This design was run with modified .lib files in place of the original ASAP7 PDK's. Gate delays, capacitances and power were changed (see the excerpt below), so these are not the results of the original ASAP7. The PDK's .lef, .gds and wire RC files are unchanged.

[config.mk]
export PLATFORM = asap7
export DESIGN_NAME = simpleadder_result_deser
export DESIGN_NICKNAME = d
export VERILOG_FILES = /design/src/rtl/simpleadder_result_deser.sv
export SDC_FILE = /design/constraint.sdc
export NUM_CORES = 1
export LEC_CHECK = 0
export ABC_CLOCK_PERIOD_IN_PS = 165
export BC_NLDM_LIB_FILES = /design/modified/asap7sc7p5t_AO_RVT_FF_nldm_211120.lib /design/modified/asap7sc7p5t_INVBUF_RVT_FF_nldm_220122.lib /design/modified/asap7sc7p5t_OA_RVT_FF_nldm_211120.lib /design/modified/asap7sc7p5t_SIMPLE_RVT_FF_nldm_211120.lib /design/modified/asap7sc7p5t_SEQ_RVT_FF_nldm_220123.lib
export CAP_MARGIN = 20
export CORE_MARGIN = 1
export CORE_UTILIZATION = 46
export CORNER = BC
export DETAILED_ROUTE_END_ITERATION = 7
export DONT_BUFFER_PORTS = 1
export GPL_ROUTABILITY_DRIVEN = 0
export PLACE_DENSITY = 0.66
export SLEW_MARGIN = 40
export SYNTH_ARGS = -nofsm -noshare
export SYNTH_HDL_FRONTEND = slang
export SYNTH_SLANG_ARGS = --single-unit
[constraint.sdc]
# times in ps, capacitances in fF
create_clock -name clk -period 165 [get_ports clk]
set_input_delay 16.5 -clock clk [delete_from_list [all_inputs] [get_ports clk]]
set_output_delay 16.5 -clock clk [all_outputs]
set_load 2 [all_outputs]
[src/rtl/simpleadder_result_deser.sv]
// Deserialises the serial adder's MSB-first result frames into words and queues them in a FWFT FIFO.
// Optional per-frame statistics counters are built when STATS_EN is defined.
module simpleadder_result_deser #(
  parameter int unsigned RES_W = 3,
  parameter int unsigned DEPTH = 4,
  parameter int unsigned LVL_W = 3
) (
  input  logic             clk,
  input  logic             rst,
  input  logic             ser_en_i,
  input  logic             ser_d_i,
  output logic [RES_W-1:0] res_data_o,
  output logic             res_valid_o,
  input  logic             res_ready_i,
  output logic [LVL_W-1:0] fifo_level_o,
  output logic             ovf_o,
  output logic             frame_err_o,
  input  logic             clr_i,
  output logic [7:0]       frame_cnt_o,
  output logic [7:0]       drop_cnt_o
);

  localparam int unsigned PTR_W = (DEPTH > 1) ? $clog2(DEPTH) : 1;
  localparam int unsigned CNT_W = $clog2(RES_W + 1);

  typedef enum logic {IDLE, SHIFT} state_t;

  state_t             state_q, state_d;
  logic [RES_W-1:0]   shreg_q, shreg_d;
  logic [CNT_W-1:0]   bitcnt_q, bitcnt_d;
  logic [RES_W-1:0]   shifted_c;
  logic [RES_W-1:0]   word_c;
  logic               push_c;
  logic               ferr_set_c;

  logic [RES_W-1:0]   mem [DEPTH];
  logic [PTR_W-1:0]   wr_ptr_q, rd_ptr_q, rd_nxt_c;
  logic               full_c, pop_c, wr_en_c, drop_c;
  logic [LVL_W-1:0]   level_d;
  logic [RES_W-1:0]   head_d;

  // Frame capture state register
  always_ff @(posedge clk) begin
    if (rst) begin
      state_q  <= IDLE;
      shreg_q  <= '0;
      bitcnt_q <= '0;
    end else begin
      state_q  <= state_d;
      shreg_q  <= shreg_d;
      bitcnt_q <= bitcnt_d;
    end
  end

  // Frame capture next-state: a strobe always starts a fresh frame with its bit as MSB
  always_comb begin
    state_d    = state_q;
    shreg_d    = shreg_q;
    bitcnt_d   = bitcnt_q;
    push_c     = 1'b0;
    ferr_set_c = 1'b0;
    shifted_c  = RES_W'({shreg_q, ser_d_i});
    word_c     = shifted_c;
    case (state_q)
      IDLE: begin
        if (ser_en_i) begin
          shreg_d  = RES_W'(ser_d_i);
          bitcnt_d = CNT_W'(1);
          if (RES_W == 1) begin
            push_c = 1'b1;
            word_c = RES_W'(ser_d_i);
          end else begin
            state_d = SHIFT;
          end
        end
      end
      SHIFT: begin
        if (ser_en_i) begin
          ferr_set_c = 1'b1;
          shreg_d    = RES_W'(ser_d_i);
          bitcnt_d   = CNT_W'(1);
          if (RES_W == 1) begin
            push_c  = 1'b1;
            word_c  = RES_W'(ser_d_i);
            state_d = IDLE;
          end
        end else begin
          shreg_d  = shifted_c;
          bitcnt_d = bitcnt_q + CNT_W'(1);
          if (bitcnt_q + CNT_W'(1) == CNT_W'(RES_W)) begin
            push_c   = 1'b1;
            word_c   = shifted_c;
            bitcnt_d = '0;
            state_d  = IDLE;
          end
        end
      end
      default: state_d = IDLE;
    endcase
  end

  // FIFO control; the head register lets res_data_o hold its value once the FIFO drains
  always_comb begin
    full_c   = (fifo_level_o == LVL_W'(DEPTH));
    pop_c    = res_valid_o & res_ready_i;
    wr_en_c  = push_c & (~full_c | pop_c);
    drop_c   = push_c & full_c & ~pop_c;
    rd_nxt_c = rd_ptr_q + PTR_W'(1);
    level_d  = fifo_level_o;
    head_d   = res_data_o;
    if (wr_en_c && !pop_c) begin
      level_d = fifo_level_o + LVL_W'(1);
    end else if (!wr_en_c && pop_c) begin
      level_d = fifo_level_o - LVL_W'(1);
    end
    if (pop_c) begin
      if (fifo_level_o == LVL_W'(1)) begin
        if (wr_en_c) head_d = word_c;
      end else begin
        head_d = mem[rd_nxt_c];
      end
    end else if (!res_valid_o && wr_en_c) begin
      head_d = word_c;
    end
  end

  always_ff @(posedge clk) begin
    if (wr_en_c && !rst) mem[wr_ptr_q] <= word_c;
  end

  always_ff @(posedge clk) begin
    if (rst) begin
      wr_ptr_q     <= '0;
      rd_ptr_q     <= '0;
      fifo_level_o <= '0;
      res_valid_o  <= 1'b0;
      res_data_o   <= '0;
      ovf_o        <= 1'b0;
      frame_err_o  <= 1'b0;
    end else begin
      if (wr_en_c) wr_ptr_q <= wr_ptr_q + PTR_W'(1);
      if (pop_c)   rd_ptr_q <= rd_nxt_c;
      fifo_level_o <= level_d;
      res_valid_o  <= (level_d != '0);
      res_data_o   <= head_d;
      // Set beats clear when both happen in the same cycle
      if (drop_c)          ovf_o <= 1'b1;
      else if (clr_i)      ovf_o <= 1'b0;
      if (ferr_set_c)      frame_err_o <= 1'b1;
      else if (clr_i)      frame_err_o <= 1'b0;
    end
  end

`ifdef STATS_EN
  // Saturating frame/drop statistics, untouched by clr_i
  always_ff @(posedge clk) begin
    if (rst) begin
      frame_cnt_o <= '0;
      drop_cnt_o  <= '0;
    end else begin
      if (push_c && frame_cnt_o != 8'hFF) frame_cnt_o <= frame_cnt_o + 8'd1;
      if (drop_c && drop_cnt_o != 8'hFF)  drop_cnt_o  <= drop_cnt_o + 8'd1;
    end
  end
`else
  assign frame_cnt_o = 8'd0;
  assign drop_cnt_o  = 8'd0;
`endif

endmodule
[asap7_excerpts/config.mk]
# From asap7/config.mk (excerpt)
# A value set with ?= is a default, which the design's own settings replace.
export DONT_USE_CELLS          = *x1p*_ASAP7* *xp*_ASAP7*
export DONT_USE_CELLS          += SDF* ICG*
export MIN_ROUTING_LAYER       ?= M2
export MIN_CLK_ROUTING_LAYER   ?= M4
export MAX_ROUTING_LAYER       ?= M7
[asap7_excerpts/tech.lef]
# From asap7/lef/asap7_tech_1x_201209.lef (excerpt)
LAYER M2
  TYPE ROUTING ;
  DIRECTION HORIZONTAL ;
  WIDTH 0.018 ;
  PITCH 0.045 0.036 ;
END M2
LAYER M3
  TYPE ROUTING ;
  DIRECTION VERTICAL ;
  PITCH 0.036 ;
  WIDTH 0.018 ;
END M3
LAYER M4
  TYPE ROUTING ;
  DIRECTION HORIZONTAL ;
  PITCH 0.048 ;
  WIDTH 0.024 ;
END M4
LAYER M5
  TYPE ROUTING ;
  DIRECTION VERTICAL ;
  PITCH 0.048 ;
  WIDTH 0.024 ;
END M5
LAYER M6
  TYPE ROUTING ;
  DIRECTION HORIZONTAL ;
  PITCH 0.064 ;
  WIDTH 0.032 ;
END M6
LAYER M7
  TYPE ROUTING ;
  DIRECTION VERTICAL ;
  PITCH 0.064 ;
  WIDTH 0.032 ;
  TYPE ROUTING ;
  DIRECTION VERTICAL ;
END M7
# From asap7/lef/asap7sc7p5t_28_R_1x_220121a.lef (excerpt)
SITE asap7sc7p5t
  CLASS CORE ;
  SIZE 0.054 BY 0.270 ;
END asap7sc7p5t
[asap7_excerpts/setRC.tcl]
# From asap7/setRC.tcl (excerpt)
# Resistance in kohm and capacitance in fF, per um of wire. Final timing uses extracted values instead.
set_layer_rc -layer M2 -resistance 4.62311E-02 -capacitance 1.84542E-01
set_layer_rc -layer M3 -resistance 3.63251E-02 -capacitance 1.53955E-01
set_layer_rc -layer M4 -resistance 2.03083E-02 -capacitance 1.89434E-01
set_layer_rc -layer M5 -resistance 1.93005E-02 -capacitance 1.71593E-01
set_layer_rc -layer M6 -resistance 1.18619E-02 -capacitance 1.76146E-01
set_layer_rc -layer M7 -resistance 1.25311E-02 -capacitance 1.47030E-01
set_wire_rc -signal -resistance 3.23151E-02 -capacitance 1.73323E-01
set_wire_rc -clock -resistance 5.13971E-02 -capacitance 1.44549E-01
[asap7_excerpts/modified/cells.lib]
/* modified .lib (not the original values) */
/* Excerpt of the modified library that the flow read. It holds, for a selection of cell families,
   the type with the most instances after synthesis of the first run. It also covers part of the
   worst setup path after synthesis of the first run. Some of that path's arcs have their delay
   table, with only the index points near the path's slews and loads. Where several tables fit an
   arc's edges, the slowest sets its delay; tables that set no delay on this path are left out. The
   other tables are samples, cut to their first index points. Units and nominal conditions, the same
   in each file, are given once. Everything else is left out. */
/* /design/modified/asap7sc7p5t_AO_RVT_FF_nldm_211120.lib (modified) */
library (asap7sc7p5t_AO_RVT_FF_nldm_211120) {
  delay_model : table_lookup;
  capacitive_load_unit (1,ff);
  leakage_power_unit : "1pW";
  time_unit : "1ps";
  voltage_unit : "1V";
  nom_voltage : 0.77;
  lu_table_template (delay_template_7x7_x1) {
    variable_1 : input_net_transition;
    variable_2 : total_output_net_capacitance;
  }
  cell (AO21x1_ASAP7_75t_R) {
    area : 0.08748;
    leakage_power () {
      value : 47.5688;
    }
    pin (Y) {
      direction : output;
      function : "(A1 * A2) + (B)";
      timing () {
        related_pin : "A1";
        timing_sense : positive_unate;
        timing_type : combinational;
        cell_rise (delay_template_7x7_x1) {
          index_1 ("5, 10, 20");
          index_2 ("0.72, 1.44, 2.88");
          values ( \
            "8.98301, 10.6402, 13.6084", \
            "9.62264, 11.2825, 14.2468", \
            "10.6817, 12.3719, 15.3677" \
          );
        }
      }
    }
    pin (A1) {
      direction : input;
      capacitance : 0.76261;
    }
    pin (A2) {
      direction : input;
      capacitance : 0.780033;
    }
    pin (B) {
      direction : input;
      capacitance : 0.780389;
    }
  }
}
/* /design/modified/asap7sc7p5t_INVBUF_RVT_FF_nldm_220122.lib (modified) */
library (asap7sc7p5t_INVBUF_RVT_FF_nldm_211120) {
  lu_table_template (delay_template_7x7_x1) {
    variable_1 : input_net_transition;
    variable_2 : total_output_net_capacitance;
  }
  cell (BUFx2_ASAP7_75t_R) {
    area : 0.0729;
    leakage_power () {
      value : 67.8433;
    }
    pin (Y) {
      direction : output;
      function : "A";
    }
    pin (A) {
      direction : input;
      capacitance : 0.68091;
    }
  }
  cell (BUFx3_ASAP7_75t_R) {
    area : 0.08748;
    pin (Y) {
      direction : output;
      function : "A";
      timing () {
        related_pin : "A";
        timing_sense : positive_unate;
        timing_type : combinational;
        cell_fall (delay_template_7x7_x1) {
          index_1 ("5, 10, 20, 40");
          index_2 ("5.76, 11.52");
          values ( \
            "14.0268, 18.1048", \
            "15.3938, 19.4735", \
            "18.0166, 22.1071", \
            "22.1243, 26.2953" \
          );
        }
      }
    }
    pin (A) {
      direction : input;
      capacitance : 0.818345;
    }
  }
  cell (INVx1_ASAP7_75t_R) {
    area : 0.04374;
    leakage_power () {
      value : 22.5052;
    }
    pin (Y) {
      direction : output;
      function : "!A";
    }
    pin (A) {
      direction : input;
      capacitance : 0.991388;
    }
  }
  cell (INVx2_ASAP7_75t_R) {
    area : 0.05832;
    pin (Y) {
      direction : output;
      function : "!A";
      timing () {
        related_pin : "A";
        timing_sense : negative_unate;
        timing_type : combinational;
        cell_fall (delay_template_7x7_x1) {
          index_1 ("20, 40");
          index_2 ("1.44, 2.88, 5.76");
          values ( \
            "7.09812, 9.94411, 14.2925", \
            "8.90792, 12.7541, 18.5602" \
          );
        }
      }
    }
    pin (A) {
      direction : input;
      capacitance : 1.91465;
    }
  }
}
/* /design/modified/asap7sc7p5t_OA_RVT_FF_nldm_211120.lib (modified) */
library (asap7sc7p5t_OA_RVT_FF_nldm_211120) {
  lu_table_template (delay_template_7x7_x1) {
    variable_1 : input_net_transition;
    variable_2 : total_output_net_capacitance;
  }
  power_lut_template (power_template_7x7_x1) {
    variable_1 : input_transition_time;
    variable_2 : total_output_net_capacitance;
  }
  cell (OA21x2_ASAP7_75t_R) {
    area : 0.10206;
    leakage_power () {
      value : 75.7715;
    }
    pin (Y) {
      direction : output;
      function : "(A1 * B) + (A2 * B)";
      timing () {
        related_pin : "B";
        timing_sense : positive_unate;
        timing_type : combinational;
        when : "(A1 * !A2)";
        cell_rise (delay_template_7x7_x1) {
          index_1 ("5, 10");
          index_2 ("1.44, 2.88");
          values ( \
            "16.2206, 18.7715", \
            "17.1387, 19.688" \
          );
        }
      }
      internal_power () {
        related_pin : "B";
        when : "(!A1 * A2)";
        rise_power (power_template_7x7_x1) {
          index_1 ("5, 10, 20");
          index_2 ("1.44, 2.88");
          values ( \
            "0.320595, 0.335431", \
            "0.311883, 0.325735", \
            "0.304861, 0.314773" \
          );
        }
      }
    }
    pin (A1) {
      direction : input;
      capacitance : 0.711111;
    }
    pin (A2) {
      direction : input;
      capacitance : 0.745763;
    }
    pin (B) {
      direction : input;
      capacitance : 0.731769;
    }
  }
}
/* /design/modified/asap7sc7p5t_SIMPLE_RVT_FF_nldm_211120.lib (modified) */
library (asap7sc7p5t_SIMPLE_RVT_FF_nldm_250407) {
  lu_table_template (delay_template_7x7) {
    variable_1 : input_net_transition;
    variable_2 : total_output_net_capacitance;
  }
  power_lut_template (power_template_7x7) {
    variable_1 : input_transition_time;
    variable_2 : total_output_net_capacitance;
  }
  cell (AND3x1_ASAP7_75t_R) {
    area : 0.08748;
    cell_leakage_power : 34.1756;
    leakage_power () {
      value : 34.1756;
    }
    pin (Y) {
      direction : output;
      function : "(A * B * C)";
      timing () {
        related_pin : "A";
        timing_sense : positive_unate;
        timing_type : combinational;
        cell_rise (delay_template_7x7) {
          index_1 ("5, 10, 20");
          index_2 ("0.72, 1.44");
          values ( \
            "12.1861, 14.1667", \
            "13.1577, 15.1272", \
            "15.0834, 17.0633" \
          );
        }
      }
    }
    pin (A) {
      direction : input;
      capacitance : 0.744787;
    }
    pin (B) {
      direction : input;
      capacitance : 0.69819;
    }
    pin (C) {
      direction : input;
      capacitance : 0.735775;
    }
  }
  cell (NAND2x1_ASAP7_75t_R) {
    area : 0.08748;
    cell_leakage_power : 40.1625;
    leakage_power () {
      value : 40.1625;
    }
    pin (Y) {
      direction : output;
      function : "(!A) + (!B)";
      timing () {
        related_pin : "B";
        timing_sense : negative_unate;
        timing_type : combinational;
        cell_rise (delay_template_7x7) {
          index_1 ("10, 20");
          index_2 ("0.72, 1.44, 2.88");
          values ( \
            "5.61879, 7.1398, 10.0009", \
            "7.23326, 9.2448, 12.4307" \
          );
        }
      }
      internal_power () {
        related_pin : "B";
        rise_power (power_template_7x7) {
          index_1 ("5, 10");
          index_2 ("0.72, 1.44, 2.88");
          values ( \
            "0.246042, 0.269004, 0.290013", \
            "0.224405, 0.244327, 0.267498" \
          );
        }
      }
    }
    pin (A) {
      direction : input;
      capacitance : 1.45662;
    }
    pin (B) {
      direction : input;
      capacitance : 1.45874;
    }
  }
  cell (NOR2x1_ASAP7_75t_R) {
    area : 0.08748;
    cell_leakage_power : 26.1476;
    leakage_power () {
      value : 26.1476;
    }
    pin (Y) {
      direction : output;
      function : "(!A * !B)";
      timing () {
        related_pin : "A";
        timing_sense : negative_unate;
        timing_type : combinational;
        cell_rise (delay_template_7x7) {
          index_1 ("5, 10, 20");
          index_2 ("0.72, 1.44, 2.88");
          values ( \
            "4.1873, 5.35312, 7.6333", \
            "4.93943, 6.14246, 8.43404", \
            "5.90842, 7.34275, 9.88908" \
          );
        }
      }
    }
    pin (A) {
      direction : input;
      capacitance : 1.27464;
    }
    pin (B) {
      direction : input;
      capacitance : 1.2919;
    }
  }
  cell (OR3x1_ASAP7_75t_R) {
    area : 0.08748;
    cell_leakage_power : 77.1751;
    leakage_power () {
      value : 77.1751;
    }
    pin (Y) {
      direction : output;
      function : "(A) + (B) + (C)";
    }
    pin (A) {
      direction : input;
      capacitance : 0.705991;
    }
    pin (B) {
      direction : input;
      capacitance : 0.662242;
    }
    pin (C) {
      direction : input;
      capacitance : 0.697969;
    }
  }
  cell (OR4x2_ASAP7_75t_R) {
    area : 0.11664;
    pin (Y) {
      direction : output;
      function : "(A) + (B) + (C) + (D)";
      timing () {
        related_pin : "C";
        timing_sense : positive_unate;
        timing_type : combinational;
        cell_fall (delay_template_7x7) {
          index_1 ("10, 20, 40");
          index_2 ("5.76, 11.52, 23.04");
          values ( \
            "39.3467, 47.6795, 62.0693", \
            "41.0229, 49.3581, 63.7334", \
            "44.3133, 52.6453, 67.0617" \
          );
        }
      }
    }
    pin (A) {
      direction : input;
      capacitance : 0.709509;
    }
    pin (B) {
      direction : input;
      capacitance : 0.663088;
    }
    pin (C) {
      direction : input;
      capacitance : 0.660618;
    }
    pin (D) {
      direction : input;
      capacitance : 0.680092;
    }
  }
  cell (OR5x1_ASAP7_75t_R) {
    area : 0.11664;
    pin (Y) {
      direction : output;
      function : "(A) + (B) + (C) + (D) + (E)";
      timing () {
        related_pin : "D";
        timing_sense : positive_unate;
        timing_type : combinational;
        cell_fall (delay_template_7x7) {
          index_1 ("20, 40");
          index_2 ("0.72, 1.44, 2.88");
          values ( \
            "32.594, 35.6752, 40.6619", \
            "35.3003, 38.4096, 43.4238" \
          );
        }
      }
    }
    pin (A) {
      direction : input;
      capacitance : 0.612727;
    }
    pin (B) {
      direction : input;
      capacitance : 0.564276;
    }
    pin (C) {
      direction : input;
      capacitance : 0.562112;
    }
    pin (D) {
      direction : input;
      capacitance : 0.56255;
    }
    pin (E) {
      direction : input;
      capacitance : 0.606581;
    }
  }
  cell (TIELOx1_ASAP7_75t_R) {
    area : 0.04374;
    cell_leakage_power : 1.30807;
    leakage_power () {
      value : 1.30807;
    }
    pin (L) {
      direction : output;
      function : "0";
    }
  }
  cell (XNOR2x2_ASAP7_75t_R) {
    area : 0.16038;
    cell_leakage_power : 87.9881;
    leakage_power () {
      value : 87.9881;
    }
    pin (Y) {
      direction : output;
      function : "(A * B) + (!A * !B)";
      timing () {
        related_pin : "A";
        timing_sense : non_unate;
        timing_type : combinational;
        cell_rise (delay_template_7x7) {
          index_1 ("5, 10, 20");
          index_2 ("1.44, 2.88");
          values ( \
            "18.2471, 20.2424", \
            "19.2638, 21.2639", \
            "21.0434, 23.0409" \
          );
        }
      }
    }
    pin (A) {
      direction : input;
      capacitance : 1.58007;
    }
    pin (B) {
      direction : input;
      capacitance : 1.48094;
    }
  }
}
/* /design/modified/asap7sc7p5t_SEQ_RVT_FF_nldm_220123.lib (modified) */
library (asap7sc7p5t_SEQ_RVT_FF_nldm_220123) {
  lu_table_template (delay_template_7x7) {
    variable_1 : input_net_transition;
    variable_2 : total_output_net_capacitance;
  }
  power_lut_template (passive_power_template_7x1) {
    variable_1 : input_transition_time;
  }
  cell (DFFHQNx1_ASAP7_75t_R) {
    area : 0.2916;
    leakage_power () {
      value : 153.712;
    }
    pin (QN) {
      direction : output;
      function : "IQN";
      timing () {
        related_pin : "CLK";
        timing_sense : non_unate;
        timing_type : rising_edge;
        cell_rise (delay_template_7x7) {
          index_1 ("5, 10, 20");
          index_2 ("1.44, 2.88, 5.76, 11.52");
          values ( \
            "26.7021, 30.6237, 37.1876, 48.6776", \
            "27.8059, 31.732, 38.3107, 49.8101", \
            "29.682, 33.6029, 40.1679, 51.657" \
          );
        }
      }
    }
    pin (CLK) {
      direction : input;
      capacitance : 0.678613;
      internal_power () {
        when : "(!D * !QN)";
        fall_power (passive_power_template_7x1) {
          index_1 ("5, 10, 20");
          values ( \
            "1.01461, 1.00642, 0.999135" \
          );
        }
      }
    }
    pin (D) {
      direction : input;
      capacitance : 0.807755;
    }
    ff (IQN,IQNN) {
      clocked_on : "CLK";
      next_state : "!D";
    }
  }
}
Results with the modified .lib:
The excerpt's cells in the synthesized netlist of the first run
Instances and area
  DFFHQNx1: count 30, total area 8.748 um^2
  INVx1: count 24, total area 1.050 um^2
  NAND2x1: count 20, total area 1.750 um^2
  BUFx2: count 19, total area 1.385 um^2
  OA21x2: count 18, total area 1.837 um^2
  AND3x1: count 11, total area 0.962 um^2
  AO21x1: count 9, total area 0.787 um^2
  OR3x1: count 9, total area 0.787 um^2
  NOR2x1: count 8, total area 0.700 um^2
  XNOR2x2: count 4, total area 0.642 um^2
  OR5x1: count 3, total area 0.350 um^2
  BUFx3: count 3, total area 0.262 um^2
  INVx2: count 3, total area 0.175 um^2
  OR4x2: count 1, total area 0.117 um^2
  TIELOx1: count 1, total area 0.044 um^2
  other types (14): count 40, total area 4.753 um^2
  all cells: count 203, total area 24.349 um^2

Worst setup path after synthesis of the first run, arc by arc
Ideal clock, no wire load.
Start of the path
  path type: reg2reg
  launch clock arrival: 0.0 ps
Arcs
  DFFHQNx1: timing arc CLK->QN, transitions rise->rise, input slew 0.0 ps, fanout 4, output load 4.03 fF, cell delay 32.1 ps, arrival at the output 32.1 ps
  INVx2: timing arc A->Y, transitions rise->fall, input slew 23.3 ps, fanout 4, output load 2.75 fF, cell delay 10.1 ps, arrival at the output 42.3 ps
  OR4x2: timing arc C->Y, transitions fall->fall, input slew 12.3 ps, fanout 8, output load 5.92 fF, cell delay 40.0 ps, arrival at the output 82.2 ps
  OR5x1: timing arc D->Y, transitions fall->fall, input slew 23.0 ps, fanout 1, output load 0.82 fF, cell delay 33.4 ps, arrival at the output 115.6 ps
  BUFx3: timing arc A->Y, transitions fall->fall, input slew 11.6 ps, fanout 6, output load 6.61 fF, cell delay 16.4 ps, arrival at the output 132.0 ps
  NAND2x1: timing arc B->Y, transitions fall->rise, input slew 12.0 ps, fanout 1, output load 0.73 fF, cell delay 6.0 ps, arrival at the output 138.0 ps
  OA21x2: timing arc B->Y, transitions rise->rise, input slew 8.8 ps, fanout 1, output load 0.81 fF, cell delay 15.8 ps, arrival at the output 153.8 ps
End of the path
  data arrival time: 153.8 ps
  data required time: 154.1 ps
  path slack: 0.3 ps

Results with the modified .lib:
==> flow_metrics.py, run 1 <==
metrics = {
    "outcome": {
        "status": "finished clean",
    },
    "clock_network": {
        "cts_root_buffer": "BUFx2",
        "numCtsBuffers": 5,
        "cts_max_level": 2,
        "clockBufferDepth": 2,
        "cts_tree": "built",
        "postCtsSetupBuffers": 0,
        "postCtsHoldBufs": 9,
        "clock_latency_ps": 33,
        "cts.clk_slew.worst_paths_ps": 22,
        "cts.sinks": 30,
        "cts_resized": 0,
    },
    "floorplanning": {
        "dieArea_um2": 86.03,
        "initial_core_util_pct": 47.93,
        "rows": 26,
        "die_w_um": 9.275,
        "core_area_um2": 50.80,
        "die_y_um": 9.275,
        "num_io_pins": 31,
    },
    "sta": {
        "tns_ps": 0,
        "min_period_over_period_pct": 96.72,
        "period_needed_ps": 159.6,
        "hold_violations": 0,
        "hold_ws_ps": 2.357,
        "report.final.slew_viol_count": 0,
        "setup_viol": 0,
        "tightest_slew_ps": 76.50,
        "rsz0062_at_grt": "no",
        "slew_headroom_pct": 76.09,
        "finClkSkew_ps": 2.524,
        "fmax_ghz": 6.266,
    },
    "yosys": {
        "synthTopCellsByArea": "DFFHQNx1 36%, OA21x2 7.5%, NAND2x1 7.2%, BUFx2 5.7%, OA211x2 4.8%",
        "synth_top_area_cell": "DFFHQNx1",
        "synthesis.instances": 203,
        "synth.distinct_cells": 29,
        "ys_warn_count": 1,
        "synth_area_per_cell_um2": 0.1199,
        "synthesis.area_um2": 24.35,
        "ys_seq_area_share_pct": 35.93,
        "yosys_register_bits": 30,
        "synth.top_cell.area_share_pct": 35.93,
    },
    "pwr": {
        "power.switching_mw": 0.2853,
        "ir_worst_vdd_mv": 5.052,
        "p_total_mw": 0.9442,
        "share_comb_of_total_power_pct": 30.4,
        "p_leak_nw": 13.02,
        "swShare_pct": 30.22,
        "p_int_mw": 0.6588,
        "p_clk_share_pct": 20.9,
        "p_seq_share_pct": 48.7,
        "power.density_mw_per_mm2": 35270,
    },
    "global_routing": {
        "grt_use_total_pct": 6.899,
        "grt_max_degree": 15,
        "grt_pass1_wl_um": 743,
        "grt_pass1_vias": 1677,
        "grt_overflow_total": 0,
    },
    "critical_path": {
        "crit_type": "register to register",
        "crit_required_ps": 198,
        "start_kind": "register",
        "arrival_ps": 193,
        "crit_path_max_fanout": 9,
        "worst_setup_path_end_kind": "register",
    },
    "routing": {
        "wl_m2_um": 178,
        "dr_wl_m3_um": 220,
        "routed_via_density": 6.398,
        "wl_per_cell_um": 1.690,
        "dr.pass1.iters": 4,
        "route.m4.wl_um": 40,
        "drc_errors": 0,
        "route.vias.total": 1753,
        "wirelength_um": 463,
        "ant_nets": 0,
        "drt-initial-drc-count": 25,
    },
    "finish": {
        "final_common_cell": "DFFHQNx1",
        "drive_gt1_share_pct": 35.14,
        "multi_input_area_um2": 12.16,
        "syn_to_final_growth_pct": 9.938,
        "nets": 228,
        "fill_cells": 292,
        "diodes": 0,
        "register_area_um2": 8.748,
        "final_cell_mix": "30 x DFFHQNx1, 24 x INVx1, 20 x NAND2x1",
    },
    "placement": {
        "port-buffer-count": 0,
        "dp_hpwl_um": 352,
    },
    "min_path": {
        "hold_path.class": "primary input to register",
    },
    "flow_run": {
        "cap_violations": 0,
    },
}
==> per-layer routing <==
layer | up-vias | track usage (%) | share of wire [%]
M1 | 687 | - | -
M2 | 921 | 14.29 | 38
M3 | 111 | 13.28 | 48
M4 | 34 | 2.880 | 8.6
M5 | 0 | 3.304 | 5.2
M6 | 0 | 0 | 0
M7 | - | 0 | 0
==> cell usage after synthesis <==
cell type / number
AND2x2: 7
AND2x4: 1
AND3x1: 11
AND4x1: 2
AND5x1: 2
AO211x2: 2
AO21x1: 9
AO32x1: 1
AOI21x1: 3
BUFx2: 19
BUFx3: 3
BUFx6f: 3
DFFHQNx1: 30
INVx1: 24
INVx2: 3
INVx4: 1
NAND2x1: 20
NOR2x1: 8
OA211x2: 10
OA21x2: 18
OA22x2: 1
OAI22x1: 2
OR2x2: 1
OR3x1: 9
OR4x1: 4
OR4x2: 1
OR5x1: 3
TIELOx1: 1
XNOR2x2: 4
==> registers in the layout, summed over array words and instances (netlist names) <==
register	cells
bitcnt_q	2
fifo_level_o	3
frame_err_o	1
mem	12
ovf_o	1
rd_ptr_q	2
res_data_o	3
res_valid_o	1
shreg_q	2
state_q	1
wr_ptr_q	2
==> metrics by stage <==
step                utilization [%]  cells  worst slack, ps  cell area (um^2)
floorplan                         -    218           0.2876             25.00
global placement              50.17    257            5.580             25.49
detailed placement            50.17    257            5.304             25.49
CTS                           52.55    273            6.331             26.70
global route                  52.70    274            1.742             26.77
finish                        52.70    274            5.418             26.77
==> layout make-up <==
type / count / share of cell area [%]
tie: 16 / 2.614
clock buffer: 6 / 1.797
sequential: 30 / 32.68
inverter: 28 / 4.902
timing repair buffer: 22 / 6.645
clock inverter: 1 / 0.2723
tap: 52 / 5.664
multi-input combinational: 119 / 45.42
==> cells by family after synthesis <==
kind of cell | count (synthesis) | share of synthesized area, %
AO/OA/AOI/OAI | 46 | 21.20
other | 1 | 0.1796
buffers and inverters | 53 | 13.95
XOR/XNOR | 4 | 2.635
flip-flops | 30 | 35.93
AND/OR/NAND/NOR | 69 | 26.11
==> path summary, 6_finish.rpt <==
| check | start | endpoint | slack, ps | cells past startpoint |
|---|---|---|---|---|
| max | state_q$_SDFF_PP0_ | mem[0][0]$_DFFE_PP_ | 5 | 6 |
| min | ser_d_i | mem[3][0]$_DFFE_PP_ | 2 | 2 |
| max reg2reg | state_q$_SDFF_PP0_ | mem[0][0]$_DFFE_PP_ | 5 | 6 |
| min reg2reg | shreg_q[1]$_SDFFE_PP0P_ | mem[3][2]$_DFFE_PP_ | 28 | 1 |
==> power by group through the flow <==
stage | clock network (mW) | logic [mW] | registers, mW
2_1_floorplan | 0 | 0.264 | 0.473
3_3_place_gp | 0 | 0.274 | 0.475
3_5_place_dp | 0 | 0.277 | 0.476
4_1_cts | 0.198 | 0.285 | 0.460
5_1_grt | 0.207 | 0.296 | 0.462
6_report | 0.197 | 0.287 | 0.460
==> critical path: stages (launching register included) <==
cell and delay [ps]:
DFFHQNx1 37, INVx2 14, AND4x1 36, AND5x1 39, NOR2x1 8, AO21x1 12
BUFx2 11
No activity file was read; power rests on OpenSTA's default activity.
==> run 2: changes to the inputs <==
--- a/config.mk
+++ b/config.mk
@@ -7,14 +7,14 @@
 export LEC_CHECK = 0
 export ABC_CLOCK_PERIOD_IN_PS = 165
 export BC_NLDM_LIB_FILES = /design/modified/asap7sc7p5t_AO_RVT_FF_nldm_211120.lib /design/modified/asap7sc7p5t_INVBUF_RVT_FF_nldm_220122.lib /design/modified/asap7sc7p5t_OA_RVT_FF_nldm_211120.lib /design/modified/asap7sc7p5t_SIMPLE_RVT_FF_nldm_211120.lib /design/modified/asap7sc7p5t_SEQ_RVT_FF_nldm_220123.lib
-export CAP_MARGIN = 20
+export BUFFER_PORTS_ARGS = -buffer_cell BUFx2_ASAP7_75t_R
+export CAP_MARGIN = 10
 export CORE_MARGIN = 1
 export CORE_UTILIZATION = 46
 export CORNER = BC
 export DETAILED_ROUTE_END_ITERATION = 7
-export DONT_BUFFER_PORTS = 1
 export GPL_ROUTABILITY_DRIVEN = 0
-export PLACE_DENSITY = 0.66
+export PLACE_DENSITY = 0.71
 export SLEW_MARGIN = 40
 export SYNTH_ARGS = -nofsm -noshare
 export SYNTH_HDL_FRONTEND = slang
Results with the modified .lib:
==> flow_metrics.py, run 2 (synthesis results as in run 1) <==
metrics = {
    "outcome": {
        "status": "finished clean",
    },
    "pwr": {
        "ir_worst_vdd_mv": 8.838,
        "p_seq_share_pct": 42.9,
        "swShare_pct": 27.41,
        "p_leak_nw": 13.75,
        "p_clk_share_pct": 28.7,
        "power.density_mw_per_mm2": 38480,
        "share_comb_of_total_power_pct": 28.3,
        "power.switching_mw": 0.2940,
        "p_int_mw": 0.7785,
    },
    "sta": {
        "fmax_ghz": 6.208,
        "tightest_slew_ps": 45.66,
        "min_period_over_period_pct": 97.62,
        "report.final.slew_viol_count": 0,
        "period_needed_ps": 161.1,
        "hold_ws_ps": 4.922,
        "finClkSkew_ps": 3.167,
        "rsz0062_at_grt": "no",
        "tns_ps": 0,
        "hold_violations": 0,
        "slew_headroom_pct": 85.73,
        "setup_viol": 0,
    },
    "min_path": {
        "hold_path.class": "primary input to register",
    },
    "global_routing": {
        "grt_use_total_pct": 6.491,
        "grt_overflow_total": 0,
        "grt_pass1_wl_um": 706,
        "grt_pass1_vias": 1605,
        "grt_max_degree": 15,
    },
    "critical_path": {
        "slowest_delay_ps": 51,
        "crit_family": "simple AND/OR/NAND/NOR gates",
        "arrival_ps": 189,
        "cp_slowest_cell": "OR5x1",
        "worst_setup_path_end_kind": "register",
        "crit_required_ps": 193,
        "crit_type": "register to register",
        "crit_path_max_fanout": 6,
        "crit_path_cell_trace": "INVx4, OA211x2, OR5x1, NAND2x1, OA21x2",
        "cp_num_buf_inv": 1,
        "start_kind": "register",
    },
    "floorplanning": {
        "initial_core_util_pct": 47.93,
        "dieArea_um2": 86.03,
        "die_y_um": 9.275,
        "num_io_pins": 31,
        "core_area_um2": 50.80,
        "rows": 26,
        "die_w_um": 9.275,
    },
    "clock_network": {
        "clock_latency_ps": 34,
        "clockBufferDepth": 2,
        "cts_tree": "built",
        "cts_max_level": 2,
        "cts_root_buffer": "BUFx2",
        "cts.sinks": 30,
        "numCtsBuffers": 5,
        "cts.clk_slew.worst_paths_ps": 22,
    },
    "finish": {
        "largest_register_ffs": 12,
        "final_cells": 283,
        "nets": 236,
        "syn_to_final_growth_pct": 14.49,
        "final_cell_mix": "30 x DFFHQNx1, 24 x INVx1, 21 x BUFx2",
        "final_common_cell": "DFFHQNx1",
        "diodes": 0,
        "largestRegisters": "mem (12), fifo_level_o (3), res_data_o (3)",
        "fin_area_um2": 27.88,
        "top_register": "mem",
        "fill_cells": 281,
        "drive_gt1_share_pct": 38.10,
    },
    "routing": {
        "route.vias.total": 1710,
        "routed_via_density": 6.042,
        "ant_nets": 0,
        "drt-initial-drc-count": 9,
        "wl_per_cell_um": 1.519,
        "dr.pass1.iters": 4,
        "drc_errors": 0,
        "wirelength_um": 430,
    },
    "placement": {
        "port-buffer-count": 14,
        "dp_hpwl_um": 331.1,
        "place_area_um2": 26.74,
        "place_inst": 273,
    },
    "flow_run": {
        "cap_violations": 0,
    },
}
## run 2: cell types whose count changed in the layout (fill, tap and decap cells not counted)
cell / change
BUFx2: +6
BUFx24: +1
BUFx3: +1
BUFx6f: +1
INVx2: +1
INVx3: -1
OR5x1: -1
OR5x2: +1
## run 2: final cells by class
type,count,area [um^2],share of cell area [%]
multi-input combinational,119,12.17,43.67
sequential,30,8.748,31.38
timing repair buffer,30,2.449,8.787
tap,52,1.516,5.439
inverter,28,1.312,4.707
clock buffer,7,0.9185,3.295
tie,16,0.6998,2.510
clock inverter,1,0.05832,0.2092
## run 2: through the flow
step,utilization (%),power (mW),setup slack (ps)
2_1_floorplan,-,0.7364,0.2876
3_3_place_gp,52.64,0.7765,4.304
3_5_place_dp,52.64,0.7766,2.537
4_1_cts,54.85,1.076,3.849
5_1_grt,54.88,1.097,1.153
6_report,54.88,1.073,3.926
## run 2: per-layer routing
layer	vias to the layer above	GRT usage [%]	wire (um)
M3	91	12.74	202
M2	885	13.38	171
M7	-	0	0
M6	0	0	0
M4	30	2.644	39
M5	0	2.909	17
M1	704	-	-
## run 2: power groups by stage
stage               logic [mW]  registers [mW]  clock network [mW]
floorplan                0.264           0.473                   0
global placement         0.301           0.476                   0
detailed placement       0.301           0.476                   0
CTS                      0.303           0.460               0.312
global route             0.315           0.462               0.320
finish                   0.304           0.460               0.308
## run 2: worst register-to-register path: stages (launching register included)
cell      delay, ps
DFFHQNx1         38
INVx4             9
OA211x2          31
OR5x1            52
NAND2x1          11
OA21x2           17
## run 2: path summary, 6_finish.rpt
kind,slack (ps),cells past startpoint,startpoint,endpoint
worst max register to register,4,5,fifo_level_o[2]$_SDFF_PP0_,mem[2][2]$_DFFE_PP_
worst max-delay path,4,5,fifo_level_o[2]$_SDFF_PP0_,mem[2][2]$_DFFE_PP_
worst min-delay path,5,2,ser_en_i,state_q$_SDFF_PP0_
worst min register to register,28,1,shreg_q[1]$_SDFFE_PP0P_,mem[3][2]$_DFFE_PP_
## run 2: repair_timing
item | 4_1_cts | 5_1_grt
endpoints found under the hold margin | 3 | 0
resized for setup | 0 | 1
endpoints found under the setup margin | 0 | 1
setup buffers | 0 | 0
hold buffers | 2 | 0
==> run 3: changes to the inputs <==
--- a/config.mk
+++ b/config.mk
@@ -10,11 +10,10 @@
 export BUFFER_PORTS_ARGS = -buffer_cell BUFx2_ASAP7_75t_R
 export CAP_MARGIN = 10
 export CORE_MARGIN = 1
-export CORE_UTILIZATION = 46
+export CORE_UTILIZATION = 39
 export CORNER = BC
 export DETAILED_ROUTE_END_ITERATION = 7
 export GPL_ROUTABILITY_DRIVEN = 0
-export PLACE_DENSITY = 0.71
 export SLEW_MARGIN = 40
 export SYNTH_ARGS = -nofsm -noshare
 export SYNTH_HDL_FRONTEND = slang
Results with the modified .lib:
==> flow_metrics.py, run 3 (synthesis results as in run 1) <==
metrics = {
    "routing": {
        "drc_errors": 0,
        "wirelength_um": 435,
        "route.m4.wl_um": 38,
        "wl_m2_um": 183,
        "drt-initial-drc-count": 26,
        "dr.pass1.iters": 3,
        "route.vias.total": 1726,
        "ant_nets": 0,
        "routed_via_density": 5.993,
        "wl_per_cell_um": 1.510,
        "dr_wl_m3_um": 197,
    },
    "clock_network": {
        "cts_tree": "built",
        "cts.sinks": 30,
        "postCtsSetupBuffers": 0,
        "numCtsBuffers": 5,
        "clock_latency_ps": 34,
        "cts_root_buffer": "BUFx2",
        "cts.clk_slew.worst_paths_ps": 22,
        "cts_max_level": 2,
        "clockBufferDepth": 2,
    },
    "pwr": {
        "power.density_mw_per_mm2": 34250,
        "ir_worst_vdd_mv": 6.560,
        "p_leak_nw": 13.42,
    },
    "finish": {
        "top_register": "mem",
        "multi_input_area_um2": 12.17,
        "fill_cells": 331,
        "fin_area_um2": 27.61,
        "drive_gt1_share_pct": 38.36,
        "largestRegisters": "mem (12), fifo_level_o (3), res_data_o (3)",
        "final_cell_mix": "30 x DFFHQNx1, 24 x INVx1, 21 x BUFx2",
        "final_common_cell": "DFFHQNx1",
        "diodes": 0,
        "register_area_um2": 8.748,
        "syn_to_final_growth_pct": 13.41,
        "final_cells": 288,
        "largest_register_ffs": 12,
        "nets": 238,
        "post-route-util_pct": 46.65,
    },
    "floorplanning": {
        "die_w_um": 9.901,
        "initial_core_util_pct": 41.13,
        "num_io_pins": 31,
        "die_y_um": 9.901,
        "rows": 28,
        "core_area_um2": 59.19,
        "dieArea_um2": 98.03,
    },
    "flow_run": {
        "cap_violations": 0,
    },
    "critical_path": {
        "crit_path_cell_trace": "AND2x4, OA211x2, OR5x1, NAND2x1, OA21x2",
        "reg2reg_slack_ps": 6,
        "worst_setup_path_end_kind": "register",
        "crit_path_max_fanout": 6,
        "slowest_delay_ps": 51,
        "worstReg2RegStart": "fifo_level_o[0]$_SDFF_PP0_",
        "cp_num_buf_inv": 0,
        "crit_end": "mem[2][1]$_DFFE_PP_",
        "reg2reg_to": "mem[2][1]$_DFFE_PP_",
        "crit_required_ps": 192,
        "startpoint": "fifo_level_o[0]$_SDFF_PP0_",
        "crit_family": "simple AND/OR/NAND/NOR gates",
        "start_kind": "register",
        "path_depth": 5,
        "cp_slowest_cell": "OR5x1",
        "arrival_ps": 187,
        "rr_worst_depth": 5,
        "crit_type": "register to register",
    },
    "sta": {
        "hold_violations": 0,
        "tns_ps": 0,
        "report.final.slew_viol_count": 0,
        "finalWorstSetupSlack_ps": 5.534,
        "period_needed_ps": 159.5,
        "rsz0062_at_grt": "no",
        "finClkSkew_ps": 3.349,
        "tightest_slew_ps": 55.57,
        "setup_viol": 0,
        "slew_headroom_pct": 82.63,
        "fmax_ghz": 6.271,
        "min_period_over_period_pct": 96.65,
    },
    "min_path": {
        "hold_path.class": "primary input to register",
        "holdPathStages": 3,
    },
    "global_routing": {
        "grt_pass1_vias": 1572,
        "grt_max_degree": 15,
        "grt_pass1_wl_um": 718,
        "grt_overflow_total": 0,
        "grt_use_total_pct": 5.743,
    },
    "placement": {
        "place_area_um2": 26.97,
        "dp_hpwl_um": 328.5,
        "port-buffer-count": 14,
        "place_inst": 279,
        "dp_slack_ps": 3.800,
    },
    "outcome": {
        "status": "finished clean",
    },
}
-- run 3: what timing repair did --
item | in CTS | in global routing
endpoints found under the hold margin | 3 | 0
endpoints found under the setup margin | 0 | 1
hold buffers | 2 | 0
resized for setup | 0 | 1
-- run 3: worst min path at each step --
stage	from	end
finish	ser_en_i	bitcnt_q[1]$_SDFFE_PP0P_
global route	ser_en_i	state_q$_SDFF_PP0_
global placement	shreg_q[1]$_SDFFE_PP0P_	mem[3][2]$_DFFE_PP_
floorplan	ser_d_i	mem[0][0]$_DFFE_PP_
CTS	ser_en_i	bitcnt_q[1]$_SDFFE_PP0P_
detailed placement	shreg_q[1]$_SDFFE_PP0P_	mem[3][2]$_DFFE_PP_
-- run 3: cell type report --
class                   instances  area share (%)
clock buffers                   5           1.320
tie cells                      16           2.534
flip-flops and latches         30           31.68
repair buffers                 32           9.293
inverters                      28           4.752
clock inverters                 2          0.4224
well taps                      56           5.913
multi-input cells             119           44.09
-- run 3: report_power, final --
part / internal, mW / total (mW) / leakage, nW / switching [mW]
combinational: 0.164 / 0.308 / 8.50 / 0.144
sequential: 0.433 / 0.461 / 4.71 / 0.0280
clock: 0.0597 / 0.177 / 0.215 / 0.117
total: 0.657 / 0.946 / 13.4 / 0.289
-- run 3: layer usage --
layer  part of all wire (%)  GRT usage, %
M2                       42         13.25
M3                       45         10.33
M6                        0             0
M5                      3.4         2.067
M7                        0             0
M4                      8.7         2.563
-- run 3: worst reg2reg max path, stage delays in order, from the launching register on --
cell and delay [ps]:
DFFHQNx1 31, AND2x4 15, OA211x2 28, OR5x1 52, NAND2x1 11, OA21x2 16
-- run 3: through the flow --
stage / power [mW] / hold slack [ps]
finish: 0.9457 / 4.567
global placement: 0.7822 / 31.51
floorplan: 0.7364 / 19.50
detailed placement: 0.7814 / 32.04
CTS: 0.9485 / 4.319
global route: 0.9699 / 4.200
